--- src/rtl/ula_pkg.sv ---
// Shared types and constants for the RPN ULA datapath blocks.
//   ULA_W       operand width
//   ULA_PW      product / accumulator width (2*ULA_W)
//   ula_state_e sequencer state for multi-cycle ULA operations
package ula_pkg;

  localparam int unsigned ULA_W  = 8;
  localparam int unsigned ULA_PW = 2 * ULA_W;

  typedef enum logic [1:0] {
    StIdle,
    StRun,
    StDone
  } ula_state_e;

endpackage

--- src/rtl/ula_add16.sv ---
// Unsigned adder used for the accumulator update of the shift-add multiplier.
// The default width is 16 bits. The carry-out is dropped because the
// accumulator never exceeds Width bits.
//   a_i   [Width-1:0]  first operand
//   b_i   [Width-1:0]  second operand
//   sum_o [Width-1:0]  a_i + b_i (modulo 2^Width)
module ula_add16
  import ula_pkg::*;
#(
  parameter int unsigned Width = ULA_PW
) (
  input  logic [Width-1:0] a_i,
  input  logic [Width-1:0] b_i,
  output logic [Width-1:0] sum_o
);

  assign sum_o = a_i + b_i;

endmodule

--- src/rtl/ula_mult_acc_seq.sv ---
// Sequential shift-add multiplier-accumulator: P = Q*B + R (unsigned).
// This block is the MUL operation of the ULA. It also rebuilds a dividend
// from a quotient, divisor and remainder, so it can check DIV results.
// Every operation takes W iterations. No early exit is taken, so the
// latency is the same for all operands.
//   clk    rising-edge clock
//   rst    synchronous active-high reset
//   start  request, sampled only in idle
//   Q      multiplier (quotient)
//   B      multiplicand (divisor)
//   R      addend, zero-extended (remainder)
//   busy   high while iterating (exactly W cycles)
//   done   one-cycle pulse, P/ovf valid
//   P      result, held until the next result or rst
//   ovf    result needs more than W bits
// Optional macro ULA_MULACC_DIVCHECK_EN adds these ports:
//   A      original dividend, latched on accept
//   chk_ok high with done when P == A and R < B
module ula_mult_acc_seq
  import ula_pkg::*;
#(
  parameter int unsigned W = ULA_W
) (
  input  logic           clk,
  input  logic           rst,
  input  logic           start,
  input  logic [W-1:0]   Q,
  input  logic [W-1:0]   B,
  input  logic [W-1:0]   R,
`ifdef ULA_MULACC_DIVCHECK_EN
  input  logic [W-1:0]   A,
  output logic           chk_ok,
`endif
  output logic           busy,
  output logic           done,
  output logic [2*W-1:0] P,
  output logic           ovf
);

  localparam int unsigned CntW = (W > 1) ? $clog2(W) : 1;
  localparam logic [CntW-1:0] CntLast = CntW'(W - 1);

  ula_state_e      state_q, state_d;
  logic [W-1:0]    mq_q, mq_d;
  logic [W-1:0]    mb_q, mb_d;
  logic [2*W-1:0]  acc_q, acc_d;
  logic [CntW-1:0] cnt_q, cnt_d;
  logic [2*W-1:0]  p_q, p_d;
  logic            ovf_q, ovf_d;
  logic            done_q, done_d;
  logic [2*W-1:0]  addend;
  logic [2*W-1:0]  sum;

`ifdef ULA_MULACC_DIVCHECK_EN
  logic [W-1:0] a_q, a_d;
  logic [W-1:0] r_q, r_d;
  logic         chk_q, chk_d;
`endif

  // The partial product is shifted by the iteration count, so the
  // multiplicand register itself never shifts.
  assign addend = mq_q[0] ? ({{W{1'b0}}, mb_q} << cnt_q) : '0;

  ula_add16 #(
    .Width (2 * W)
  ) u_add (
    .a_i   (acc_q),
    .b_i   (addend),
    .sum_o (sum)
  );

  always_comb begin
    state_d = state_q;
    mq_d    = mq_q;
    mb_d    = mb_q;
    acc_d   = acc_q;
    cnt_d   = cnt_q;
    p_d     = p_q;
    ovf_d   = ovf_q;
    done_d  = 1'b0;
`ifdef ULA_MULACC_DIVCHECK_EN
    a_d     = a_q;
    r_d     = r_q;
    chk_d   = chk_q;
`endif
    unique case (state_q)
      StIdle: begin
        if (start) begin
          mq_d    = Q;
          mb_d    = B;
          acc_d   = {{W{1'b0}}, R};
          cnt_d   = '0;
          state_d = StRun;
`ifdef ULA_MULACC_DIVCHECK_EN
          a_d     = A;
          r_d     = R;
`endif
        end
      end
      StRun: begin
        acc_d = sum;
        mq_d  = mq_q >> 1;
        cnt_d = cnt_q + 1'b1;
        if (cnt_q == CntLast) begin
          p_d     = sum;
          ovf_d   = |sum[2*W-1:W];
          done_d  = 1'b1;
          state_d = StDone;
`ifdef ULA_MULACC_DIVCHECK_EN
          chk_d   = (sum == {{W{1'b0}}, a_q}) && (r_q < mb_q);
`endif
        end
      end
      StDone: begin
        state_d = StIdle;
`ifdef ULA_MULACC_DIVCHECK_EN
        chk_d   = 1'b0;
`endif
      end
      default: state_d = StIdle;
    endcase
  end

  always_ff @(posedge clk) begin
    if (rst) begin
      state_q <= StIdle;
      mq_q    <= '0;
      mb_q    <= '0;
      acc_q   <= '0;
      cnt_q   <= '0;
      p_q     <= '0;
      ovf_q   <= 1'b0;
      done_q  <= 1'b0;
`ifdef ULA_MULACC_DIVCHECK_EN
      a_q     <= '0;
      r_q     <= '0;
      chk_q   <= 1'b0;
`endif
    end else begin
      state_q <= state_d;
      mq_q    <= mq_d;
      mb_q    <= mb_d;
      acc_q   <= acc_d;
      cnt_q   <= cnt_d;
      p_q     <= p_d;
      ovf_q   <= ovf_d;
      done_q  <= done_d;
`ifdef ULA_MULACC_DIVCHECK_EN
      a_q     <= a_d;
      r_q     <= r_d;
      chk_q   <= chk_d;
`endif
    end
  end

  assign busy = (state_q == StRun);
  assign done = done_q;
  assign P    = p_q;
  assign ovf  = ovf_q;
`ifdef ULA_MULACC_DIVCHECK_EN
  assign chk_ok = chk_q;
`endif

endmodule

--- config.mk ---
export PLATFORM = ihp-sg13g2
export DESIGN_NAME = ula_mult_acc_seq
export DESIGN_NICKNAME = d
export VERILOG_FILES = /design/src/rtl/ula_pkg.sv /design/src/rtl/ula_add16.sv /design/src/rtl/ula_mult_acc_seq.sv
export SDC_FILE = /design/constraint.sdc
export NUM_CORES = 1
export LEC_CHECK = 0
export BUFFER_PORTS_ARGS = -buffer_cell sg13g2_buf_2
export CORE_MARGIN = 24
export CORE_UTILIZATION = 35
export DETAILED_ROUTE_END_ITERATION = 16
export PLACE_DENSITY = 0.63
export SLEW_MARGIN = 20
export SYNTH_ARGS = -nofsm -noshare
export SYNTH_HDL_FRONTEND = slang
export SYNTH_HIERARCHICAL = 1
export SYNTH_SLANG_ARGS = --single-unit
--- constraint.sdc ---
create_clock -name clk -period 3.8 [get_ports clk]
set_input_delay 0.76 -clock clk [delete_from_list [all_inputs] [get_ports clk]]
set_output_delay 0.76 -clock clk [all_outputs]
set_load 0.01 [all_outputs]
**Yosys cells after proc, flatten, opt, wreduce, memory -nomap -nowiden**

Cells that the tools add are included.

- Add/sub/neg operators: 2
- Multiply operators: 0
- Div/mod/pow operators: 0
- Order comparisons: 0
- Equal/unequal tests: 4
- Shifts and indexed selects: 1
- Multiplexer cells: 11
- Bitwise logic cells: 1
- Reduce and logical (&&, ||, !) cells: 8

Operators by type and width:

| cell | number |
|---|---|
| 16-bit 2-to-1 mux | 2 |
| 16-bit case mux with 2 select lines | 1 |
| 16-bit adder | 1 |
| 8-bit case mux with 2 select lines | 1 |
| 8-bit by 3-bit left shift with 16-bit output | 1 |
| 8-bit 2-to-1 mux | 1 |
| 2-bit AND reduction | 4 |
| 8-bit OR reduction | 1 |
| 3-bit case mux with 2 select lines | 1 |
| 2-bit 2-to-1 mux | 2 |
| 2-bit case mux with 2 select lines | 1 |
| 3-bit by 1-bit adder with 3-bit output (second input constant) | 1 |
| 3-bit == test (second input constant) | 1 |
| 3-bit 2-to-1 mux | 1 |
| 2-bit by 1-bit == test with 1-bit output (second input constant) | 1 |
| 2-bit logical NOT | 1 |
| 2-bit by 1-bit != test with 1-bit output (second input constant) | 1 |
| 2-bit != test (second input constant) | 1 |
| 2-bit nonzero test | 1 |
| 2-bit OR reduction | 1 |
| 1-bit 2-to-1 mux | 1 |
| 1-bit inverter | 1 |

- Bits in registers: 55
- Latch bits: 0
- Memory bits (writable): 0
- Bits in read-only memories: 0
- Logic and storage cells: 35
- Memories: 0

**Depth between registers and ports, before layout**

Gate-level depths: netlist (run 1).

- Depth after elaboration: 4
- Depth in mapped cells: 20
- Gate-level depth less buffers: 18

**Hierarchy**

Netlist (run 1), hierarchy kept.

Modules (own cells, without submodules):

| module | instances | cells an instance | area each (um^2) | sequential area each (um^2) |
|---|---|---|---|---|
| ula_mult_acc_seq | 1 | 329 | 5170.2 | 2694.4 |
| ula_add16 | 1 | 129 | 1353.4 | 0.0 |

**Worst setup path after synthesis (run 1)**

OpenSTA, ideal clock, no wires.

- Kind: reg-to-reg
- Start point: register cnt_q[1]
- End point: register ovf_q (netlist: ovf)
- Setup time: 0.126 ns
- Arrival time: 2.144 ns
- Data required time: 3.674 ns
- Path slack: 1.530 ns
- Cell stages (with the launch flop): 20
- Path buffers: 2
- Clock period less this slack: 2.270 ns
- Path through: dfrbpq_1 > buf_8 > buf_2 > mux2_1 > a22oi_1 > nor2_1 > nor2_1 > or4_1 > a22oi_1 > o21ai_1 > nand3_1 > a21oi_2 > o21ai_1 > nand3_1 > a21oi_1 > xnor2_1 > nor4_1 > nand2_1 > nand2_1 > a21oi_1

- Word-level cells in the longest chain between the ends: 4

Ends and longest elaborated chain:

| element | RTL line | source |
|---|---|---|
| start, declared | ula_mult_acc_seq.sv:47 | `logic [CntW-1:0] cnt_q, cnt_d;` |
| start signal, assigned | ula_mult_acc_seq.sv:144 | `cnt_q <= cnt_d;` |
| 8-bit by 3-bit left shift with 16-bit output | ula_mult_acc_seq.sv:62 | `assign addend = mq_q[0] ? ({{W{1'b0}}, mb_q} << cnt_q) : '0;` |
| 16-bit 2-to-1 mux | ula_mult_acc_seq.sv:62 |  |
| net addend[2] | ula_mult_acc_seq.sv:51 | `logic [2*W-1:0] addend;` |
| 16-bit adder | ula_add16.sv:17 | `assign sum_o = a_i + b_i;` |
| net sum[10] | ula_mult_acc_seq.sv:52 | `logic [2*W-1:0] sum;` |
| 8-bit OR reduction | ula_mult_acc_seq.sv:106 | `ovf_d = \|sum[2*W-1:W];` |
| end signal, assigned | ula_mult_acc_seq.sv:146 | `ovf_q <= ovf_d;` |
| end, declared | ula_mult_acc_seq.sv:49 | `logic ovf_q, ovf_d;` |

The timed path passes the listed nets, and every way through them passes these cells.
A chain may end at the register's enable or synchronous reset.

**Worst setup path after layout (run 1)**

- Start point: register cnt_q[0]
- End point: register ovf_q (netlist: ovf)

The elaborated chain is that of the path after synthesis.

==> flow_metrics.env, run 1 <==
export IMPL_yosys_area_top_type="dfrbpq_1"
export IMPL_ir_drop_mv=1.71
export IMPL_grt_max_degree=9
export IMPL_overflow=0
export IMPL_cts_sinks=55
export IMPL_maxCapViolations=0
export IMPL_die_y_um=185
export IMPL_ctsHoldBuffers=0
export IMPL_htreeDepth=3
export IMPL_r2r_end="ovf$_SDFFE_PP0P_"
export IMPL_fp_dieArea_sq_mm=0.0341
export IMPL_crit_fanout=8
export IMPL_cts_setup_buffers=0
export IMPL_synth_warnings=4
export IMPL_vias=3197
export IMPL_leakage_nw=679
export IMPL_drtPass1Iterations=4
export IMPL_start_util_pct=36.2
export IMPL_fin_crit_sh_pct=74.6
export IMPL_wl_per_cell_um=21.5
export IMPL_clk_pin_slew_ns=0.05
export IMPL_total_power_mw=1.16
export IMPL_hold_viol_final=0
export IMPL_slew_limit_headroom_pct=81.5
export IMPL_cts_repair_resized=0
export IMPL_syn_instance_count=458
export IMPL_drt_iter0_drc=133
export IMPL_tns_ns=0
export IMPL_min_to="P[15]$_SDFFE_PP0P_"
export IMPL_crit_type="reg -> reg"
export IMPL_ys_seq_elements=55
export IMPL_place_detailed_hpwl_mm=10.1
export IMPL_via_per_inst=5.59
export IMPL_dpl_cell_count=562
export IMPL_start_kind="register"
export IMPL_numCtsBuffers=9
export IMPL_hold_path_class="reg -> reg"
export IMPL_slew_violations=0
export IMPL_r2r_start="cnt_q[0]$_SDFFE_PP0P_"
export IMPL_row_count=35
export IMPL_track_usage_pct=5.09
export IMPL_drv_fanout=0
export IMPL_gp_congestion=0.487
export IMPL_ios=46
export IMPL_area_delta_synth_final_pct=13.3
export IMPL_die_w_um=185
export IMPL_arrival_ns=2.96
export IMPL_drive_above_1_share_pct=10.8
export IMPL_critPathRequiredTime_ns=3.92
export IMPL_ant_nets=0
export IMPL_root_buffer="buf_4"
export IMPL_cts_tree="built"
export IMPL_worst_r2r_cell_count=19
export IMPL_yosysSeqAreaShare_pct=41.3
export IMPL_clock_latency_ns=0.24
export IMPL_yosysUniqueCellTypes=33
export IMPL_coreArea_sq_mm=0.0180
export IMPL_syn_avg_cell_area_sq_um=14.2
export IMPL_nets=600
export IMPL_synth_area_sq_mm=0.00652
export IMPL_n_antenna_cell=0
export IMPL_powerDensity_mw_per_mm2=156
export IMPL_critPathCaptureType="register"
export IMPL_antenna_found_initial=0
export IMPL_fin_crit_ns=2.84
export IMPL_synthTopCellsByArea="dfrbpq_1 41%, nor2_1 8.0%, o21ai_1 5.8%"
export IMPL_grt_pass1_vias=3330
export IMPL_outcome="finished clean"
export IMPL_drc=0
export IMPL_setup_viol=0
export IMPL_grt_pass1_wl_mm=20.2
export IMPL_taps=0
export IMPL_clockBufferDepth=2
export IMPL_drt_wl_total_mm=12.3
export IMPL_synth_top_area_share_pct=41.3
export IMPL_fin_worst_skew_ns=0.00604
export IMPL_io_buffers=45
export IMPL_holdPathStages=2
export IMPL_timing_fmax_ghz=0.353
export IMPL_fin_cells=572
export IMPL_hold_start="P[15]$_SDFFE_PP0P_"
export IMPL_tightest_slew_ns=0.465
export IMPL_rsz0062_at_grt="no"
export IMPL_r2r_setup_slack_ns=0.96
## through the flow
stage | utilization (%) | instance area (sq um) | worst slack [ns] | hold WS [ns]
floorplan | - | 6920 | 1.53 | 0.283
global placement | 40.2 | 7260 | 1.13 | 0.270
detailed placement | 40.2 | 7260 | 1.01 | 0.276
CTS | 41.0 | 7390 | 0.987 | 0.291
global route | 41.0 | 7390 | 0.703 | 0.308
finish | 41.0 | 7390 | 0.963 | 0.284
## power breakdown
| part | total (mW) | internal, mW | switching [mW] |
|---|---|---|---|
| clock network | 0.212 | 0.0883 | 0.123 |
| logic | 0.123 | 0.0498 | 0.0730 |
| registers | 0.822 | 0.807 | 0.0147 |
| total | 1.16 | 0.945 | 0.211 |
## sequential cells by signal (all words and copies together), names as in the netlist
register	flops
cnt_q	3
acc_q	16
mq_q	8
done	1
ovf	1
state_q	2
mb_q	8
P	16
## cell type report
class | instances | area [sq um]
tie cells | 57 | 414
clock inverters | 1 | 5.44
fillers | 1194 | 10600
inverters | 31 | 171
flip-flops and latches | 55 | 2690
multi-input cells | 346 | 3370
repair buffers | 73 | 611
clock buffers | 9 | 131
## worst max-delay path by stage
stage / start / slack (ns) / cells past startpoint / end
after floorplan: cnt_q[1]$_SDFFE_PP0P_ / 1.53 / 19 / ovf$_SDFFE_PP0P_
after global placement: cnt_q[0]$_SDFFE_PP0P_ / 1.13 / 19 / ovf$_SDFFE_PP0P_
after detailed placement: cnt_q[0]$_SDFFE_PP0P_ / 1.01 / 19 / ovf$_SDFFE_PP0P_
after CTS: cnt_q[0]$_SDFFE_PP0P_ / 0.99 / 19 / ovf$_SDFFE_PP0P_
after global routing: cnt_q[0]$_SDFFE_PP0P_ / 0.70 / 19 / ovf$_SDFFE_PP0P_
final: cnt_q[0]$_SDFFE_PP0P_ / 0.96 / 19 / ovf$_SDFFE_PP0P_
## metal layers
| metal | routed length [um] | vias to the layer above | part of all wire [%] | track usage (%) |
|---|---|---|---|---|
| Metal1 | - | 1760 | - | - |
| Metal2 | 6590 | 1383 | 54 | 12.9 |
| Metal3 | 5390 | 54 | 44 | 7.89 |
| Metal4 | 301 | 0 | 2.5 | 0.106 |
| Metal5 | 0 | - | 0 | 0 |
## critical path: stages, from the launching register on
cell,delay [ns]
dfrbpq_1,0.24
buf_1,0.18
buf_1,0.18
mux2_1,0.20
nand2_1,0.05
o21ai_1,0.14
o21ai_1,0.17
a221oi_1,0.10
a21o_1,0.15
o21ai_1,0.15
nand3_1,0.21
nor2_1,0.12
o21ai_1,0.12
nand3_1,0.07
a21oi_1,0.08
xnor2_1,0.14
nor4_1,0.18
nand2_1,0.13
nand2_1,0.06
a21oi_1,0.06
## cells by family (layout without fill, tap and decap cells)
logic type | Yosys count | after routing | synth area share, %
AOI/OAI and AO/OA | 106 | 106 | 16.3
xor gates and xnor gates | 31 | 31 | 6.90
buffers and inverters | 55 | 114 | 6.90
DFF | 55 | 55 | 41.3
muxes | 13 | 13 | 3.62
other | 2 | 57 | 0.223
and+or+nand+nor | 196 | 196 | 24.8
## synthesized netlist by cell type
library cell / count
nor2_1: 72
dfrbpq_1: 55
nand2_1: 52
o21ai_1: 42
inv_1: 30
a21oi_1: 26
a22oi_1: 26
xnor2_1: 23
nor3_1: 16
mux2_1: 13
nand2b_1: 12
nand3_1: 11
buf_1: 9
buf_2: 9
xor2_1: 8
nand4_1: 6
a21o_1: 5
a221oi_1: 5
buf_8: 5
nand3b_1: 5
or2_1: 5
nor2b_1: 4
and2_1: 3
nor2_2: 3
a21oi_2: 2
and3_1: 2
nand2b_2: 2
nor4_1: 2
buf_4: 1
inv_2: 1
or4_1: 1
tiehi: 1
tielo: 1
## cell usage in the layout (no fill, tap or decap), types with 3 or more instances in the layout
| cell | instances |
|---|---|
| a221oi_1 | 5 |
| nor2_2 | 3 |
| tiehi | 55 |
| nor2_1 | 72 |
| buf_1 | 28 |
| mux2_1 | 13 |
| inv_1 | 31 |
| a21o_1 | 5 |
| xor2_1 | 8 |
| nor2b_1 | 4 |
| nand2b_1 | 12 |
| a22oi_1 | 26 |
| nand3_1 | 11 |
| or2_1 | 5 |
| nand4_1 | 6 |
| a21oi_1 | 26 |
| xnor2_1 | 23 |
| buf_4 | 9 |
| nand2_1 | 52 |
| buf_2 | 45 |
| and2_1 | 3 |
| nor3_1 | 16 |
| dfrbpq_1 | 55 |
| o21ai_1 | 42 |
| nand3b_1 | 5 |
Note: power is estimated with default switching activity, not from simulation.
==> run 2, diff against run 1 <==
- clock period: 3.8 -> 2.75 ns (I/O delays scaled with it)
==> run 2 against run 1 <==
Compared with the run above:
- routed wire length up 3.7%
- global-route usage about the same
- non-clock buffer count up 6
- via count up 2.0%
- highest routed layer unchanged
==> flow_metrics.env, run 2 (synthesis gave the netlist of run 1 again) <==
export IMPL_outcome="finished clean"
export IMPL_crit_type="reg -> reg"
export IMPL_tns_ns=0
export IMPL_die_y_um=185
export IMPL_ctsHoldBuffers=0
export IMPL_cpMaxStageDelayCell="dfrbpq_2"
export IMPL_place_detailed_hpwl_mm=10.4
export IMPL_hold_viol_final=0
export IMPL_grt_max_degree=9
export IMPL_gp_congestion=0.484
export IMPL_n_antenna_cell=0
export IMPL_total_power_mw=1.61
export IMPL_clk_pin_slew_ns=0.06
export IMPL_clock_latency_ns=0.24
export IMPL_drt_iter0_drc=148
export IMPL_cts_sinks=55
export IMPL_slew_limit_headroom_pct=80.2
export IMPL_io_buffers=45
export IMPL_fin_crit_ns=2.52
export IMPL_holdPathStages=2
export IMPL_area_delta_synth_final_pct=14.4
export IMPL_multi_input_area_sq_mm=0.00338
export IMPL_timing_fmax_ghz=0.397
export IMPL_layout_commonest_cell="nor2_1"
export IMPL_r2r_setup_slack_ns=0.23
export IMPL_place_area_sq_mm=0.00728
export IMPL_via_per_inst=5.64
export IMPL_fin_area_sq_mm=0.00746
export IMPL_final_cell_mix="70 x nor2_1, 55 x tiehi, 54 x dfrbpq_1"
export IMPL_row_count=35
export IMPL_wl_per_cell_um=22.0
export IMPL_slew_violations=0
export IMPL_crit_fanout=8
export IMPL_hold_start="P[11]$_SDFFE_PP0P_"
export IMPL_hold_path_class="reg -> reg"
export IMPL_drtPass1Iterations=4
export IMPL_ios=46
export IMPL_overflow=0
export IMPL_clockBufferDepth=2
export IMPL_antenna_found_initial=0
export IMPL_maxCapViolations=0
export IMPL_drv_fanout=0
export IMPL_coreArea_sq_mm=0.0180
export IMPL_htreeDepth=3
export IMPL_start_util_pct=36.2
export IMPL_rsz0062_at_grt="no"
export IMPL_cts_tree="built"
export IMPL_numCtsBuffers=9
export IMPL_critPathRequiredTime_ns=2.87
export IMPL_leakage_nw=675
export IMPL_crit_chain="mux2_1, mux2_1, nand2_1, o21ai_1, buf_2, nand2_2, o21ai_1, a21o_1, nand4_1, nand3_1, buf_4, a21oi_2, o21ai_1, nand3_1, a21oi_1, xnor2_1, nor4_1, nand2_1, nand2_1, a21oi_1"
export IMPL_drc=0
export IMPL_tightest_slew_ns=0.497
export IMPL_powerDensity_mw_per_mm2=216
export IMPL_fp_dieArea_sq_mm=0.0341
export IMPL_drt_wl_total_mm=12.7
export IMPL_r2r_end="ovf$_SDFFE_PP0P_"
export IMPL_max_stage_delay_ns=0.24
export IMPL_whs_ns=0.286
export IMPL_start_kind="register"
export IMPL_setup_viol=0
export IMPL_ant_nets=0
export IMPL_track_usage_pct=5.13
export IMPL_die_w_um=185
export IMPL_r2r_start="cnt_q[1]$_SDFFE_PP0P_"
export IMPL_grt_pass1_wl_mm=20.3
export IMPL_vias=3262
export IMPL_arrival_ns=2.64
export IMPL_fin_crit_sh_pct=91.6
export IMPL_min_to="P[11]$_SDFFE_PP0P_"
export IMPL_ir_drop_mv=1.96
export IMPL_worst_r2r_cell_count=20
export IMPL_critPathCaptureType="register"
export IMPL_grt_pass1_vias=3332
export IMPL_nets=606
export IMPL_regArea_sq_mm=0.00270
export IMPL_fin_worst_skew_ns=0.00619
export IMPL_root_buffer="buf_4"
export IMPL_nFillCells=1201
export IMPL_taps=0
export IMPL_drive_above_1_share_pct=12.1
-- run 2: how the worst max path moves through the flow --
stage | cells past startpoint | from | slack, ns | end
after detailed placement | 18 | cnt_q[1]$_SDFFE_PP0P_ | 0.21 | ovf$_SDFFE_PP0P_
after global routing | 19 | cnt_q[0]$_SDFFE_PP0P_ | 0.02 | ovf$_SDFFE_PP0P_
after CTS | 18 | cnt_q[1]$_SDFFE_PP0P_ | 0.18 | ovf$_SDFFE_PP0P_
final | 20 | cnt_q[1]$_SDFFE_PP0P_ | 0.23 | ovf$_SDFFE_PP0P_
after global placement | 18 | cnt_q[1]$_SDFFE_PP0P_ | 0.29 | ovf$_SDFFE_PP0P_
after floorplan | 19 | cnt_q[1]$_SDFFE_PP0P_ | 0.48 | ovf$_SDFFE_PP0P_
-- run 2: power by group --
part           total (mW)  switching [mW]  internal (mW)
clock               0.300           0.177          0.122
combinational       0.172           0.102         0.0701
sequential           1.14          0.0226           1.11
-- run 2: cell type report --
cell class / instances / area share (%)
sequential: 55 / 36.1
inverter: 31 / 2.29
tie: 57 / 5.54
multi-input combinational: 346 / 45.3
timing repair buffer: 79 / 8.92
clock inverter: 1 / 0.0729
clock buffer: 9 / 1.75
-- run 2: through the flow --
step / util (%) / cells / setup WS [ns]
after global routing: 41.4 / 578 / 0.0175
after floorplan: - / 513 / 0.480
final: 41.4 / 578 / 0.232
after CTS: 41.1 / 575 / 0.181
after global placement: 40.4 / 565 / 0.286
after detailed placement: 40.4 / 565 / 0.210
-- run 2: worst max-delay path, delay by kind of cell, from the launching register on --
family                 cells  cell delay, ns
AO/OA/AOI/OAI              7            0.68
XOR/XNOR                   1            0.14
flip-flops                 1            0.24
buffers and inverters      2            0.23
AND/OR/NAND/NOR            8            0.83
multiplexers               2            0.28
-- run 2: routing by layer --
| layer | GRT usage, % | up-vias | wire (um) |
|---|---|---|---|
| Metal5 | 0 | - | 0 |
| Metal4 | 0.0927 | 0 | 320 |
| Metal3 | 7.91 | 74 | 5600 |
| Metal2 | 13.1 | 1413 | 6820 |
| Metal1 | - | 1775 | - |
-- run 2: what timing repair did --
item / in CTS / in global routing
setup buffers: 0 / 3
hold endpoints to repair: 0 / 0
setup endpoints to repair: 0 / 1
resized for setup: 0 / 5
==> run 3, diff against run 2 <==
- ABC_AREA: not set -> 1
- MAX_ROUTING_LAYER: not set -> Metal4
- SYNTH_HIERARCHICAL: 1 -> not set
==> run 3 against run 2 <==
Compared with the run above:
- global-route usage is 2.3 points higher
- core utilization up 1.4 points
- critical path depth up 4
- fmax increased by 2.2%
- clock skew is essentially flat
- register-to-register slack better by 0.05 ns
- design area down 7.1%
==> flow_metrics.env, run 3 <==
export IMPL_synth_top_area_share_pct=45.2
export IMPL_io_buffers=45
export IMPL_ir_drop_mv=2.94
export IMPL_track_usage_pct=7.46
export IMPL_maxCapViolations=0
export IMPL_coreArea_sq_mm=0.0162
export IMPL_timing_fmax_ghz=0.406
export IMPL_area_delta_synth_final_pct=16.4
export IMPL_slew_limit_headroom_pct=88.6
export IMPL_synth_area_sq_mm=0.00596
export IMPL_die_w_um=178
export IMPL_yosysUniqueCellTypes=35
export IMPL_synth_most_common_cell="nand2_1"
export IMPL_syn_instance_count=428
export IMPL_preCtsSetupSlack_ns=0.329
export IMPL_cts_setup_buffers=0
export IMPL_drt_wl_total_mm=12.3
export IMPL_holdPathStages=2
export IMPL_synth_common_cells="87 x nand2_1, 55 x dfrbpq_1, 41 x a21oi_1, 41 x inv_1, 40 x o21ai_1"
export IMPL_ys_seq_elements=55
export IMPL_synthTopCellsByArea="dfrbpq_1 45%, nand2_1 11%, a21oi_1 6.2%"
export IMPL_clockBufferDepth=2
export IMPL_yosysSeqAreaShare_pct=45.2
export IMPL_place_detailed_hpwl_mm=10.1
export IMPL_hold_path_class="reg -> reg"
export IMPL_overflow=0
export IMPL_final_util_pct=42.7
export IMPL_r2r_start="cnt_q[0]$_SDFFE_PP0P_"
export IMPL_ctsHoldBuffers=0
export IMPL_numCtsBuffers=9
export IMPL_hold_viol_final=0
export IMPL_outcome="finished clean"
export IMPL_tightest_slew_ns=0.286
export IMPL_drc=0
export IMPL_critPathCaptureType="register"
export IMPL_grt_pass1_vias=3180
export IMPL_max_stage_delay_ns=0.20
export IMPL_fin_crit_sh_pct=89.6
export IMPL_crit_type="reg -> reg"
export IMPL_ys_flop_type="dfrbpq_1"
export IMPL_clk_pin_slew_ns=0.05
export IMPL_drt_iter0_drc=122
export IMPL_row_count=33
export IMPL_cts_sinks=55
export IMPL_critPathRequiredTime_ns=2.89
export IMPL_clock_latency_ns=0.25
export IMPL_yosys_area_top_type="dfrbpq_1"
export IMPL_n_antenna_cell=0
export IMPL_vias=2976
export IMPL_cts_tree="built"
export IMPL_hold_start="P[1]$_SDFFE_PP0P_"
export IMPL_crit_fanout=8
export IMPL_cpMaxStageDelayCell="dfrbpq_1"
export IMPL_drv_fanout=0
export IMPL_fin_worst_skew_ns=0.00666
export IMPL_grt_pass1_wl_mm=19.2
export IMPL_tns_ns=0
export IMPL_crit_start="cnt_q[0]$_SDFFE_PP0P_"
export IMPL_gp_congestion=0.579
export IMPL_wl_metal4_um=300
export IMPL_via_per_inst=5.44
export IMPL_setup_viol=0
export IMPL_drtPass1Iterations=4
export IMPL_leakage_nw=597
export IMPL_ios=46
export IMPL_start_kind="register"
export IMPL_powerDensity_mw_per_mm2=225
export IMPL_fp_dieArea_sq_mm=0.0318
export IMPL_cts_repair_resized=0
export IMPL_synth_warnings=1
export IMPL_drive_above_1_share_pct=13.7
export IMPL_rsz0062_at_grt="no"
export IMPL_die_y_um=178
export IMPL_crit_chain="buf_1, inv_8, nand3_1, nor3_2, a21oi_2, o21ai_1, nand2_1, nand2_2, nand2_2, nand2_2, nand2_2, nand3_1, nand3_1, nand2_1, nand3_1, nand2_1, xor2_1, inv_2, nor3_2, nand2_1, nor2_1, nand2_1, nor2_1, nor2b_1"
export IMPL_setup_slack_ns=0.286
export IMPL_root_buffer="buf_4"
export IMPL_worst_r2r_cell_count=24
export IMPL_antenna_found_initial=0
export IMPL_layout_commonest_cell="nand2_1"
export IMPL_ant_nets=0
export IMPL_nFillCells=1065
export IMPL_final_cell_mix="87 x nand2_1, 55 x dfrbpq_1, 55 x tiehi"
export IMPL_drt_metal2_wl_mm=6.14
export IMPL_start_util_pct=36.7
export IMPL_taps=0
export IMPL_grt_max_degree=9
export IMPL_htreeDepth=3
export IMPL_cpMostUsedCell="nand2_1"
export IMPL_nets=575
export IMPL_wl_per_cell_um=22.4
export IMPL_fin_crit_ns=2.46
export IMPL_metal3_length_mm=5.82
export IMPL_syn_avg_cell_area_sq_um=13.9
export IMPL_slew_violations=0
export IMPL_arrival_ns=2.60
-- run 3: routing by layer --
metal | part of all wire (%) | vias to the layer above | GRT usage (%)
Metal3 | 47 | 37 | 8.98
Metal2 | 50 | 1310 | 12.7
Metal5 | 0 | - | -
Metal4 | 2.4 | 0 | 0.228
Metal1 | - | 1629 | -
-- run 3: logic make-up after synthesis --
| family | Yosys count | synth area share [%] |
|---|---|---|
| AND/OR/NAND/NOR | 196 | 27.2 |
| AO/OA/AOI/OAI | 100 | 16.6 |
| buffers and inverters | 62 | 7.49 |
| flip-flops | 55 | 45.2 |
| XOR/XNOR | 14 | 3.41 |
| other | 1 | 0.122 |
-- run 3: final cells by class --
type                    instances  area [sq um]  share of cell area (%)
clock inverters                 1          5.44                  0.0785
repair buffers                 72           606                    8.74
tie cells                      55           399                    5.76
inverters                      45           290                    4.19
clock buffers                   9           131                    1.88
multi-input cells             310          2810                    40.5
flip-flops and latches         55          2690                    38.9
-- run 3: critical path: cells and delay by family (launching register included) --
family,cells,cell delay [ns]
simple gates,18,1.46
buf+inv,3,0.29
compound gates,2,0.25
flops,1,0.20
xor+xnor,1,0.17
-- run 3: power by group --
part           internal [mW]  switching (mW)
clock                  0.122           0.174
combinational         0.0501          0.0900
sequential              1.11          0.0120
-- run 3: through the flow --
step                total power [mW]  instances  cell area [sq um]  hold WS (ns)
floorplan                       1.23        482               6350         0.277
global placement                1.27        537               6800         0.288
detailed placement              1.28        537               6800         0.288
CTS                             1.57        547               6930         0.302
global route                    1.62        547               6930         0.314
finish                          1.56        547               6930         0.297
-- run 3: final timing paths --
path	to	slack, ns
worst max-delay path	ovf$_SDFFE_PP0P_	0.29
worst min-delay path	P[1]$_SDFFE_PP0P_	0.30
worst max register to register	ovf$_SDFFE_PP0P_	0.29
worst min register to register	P[1]$_SDFFE_PP0P_	0.30
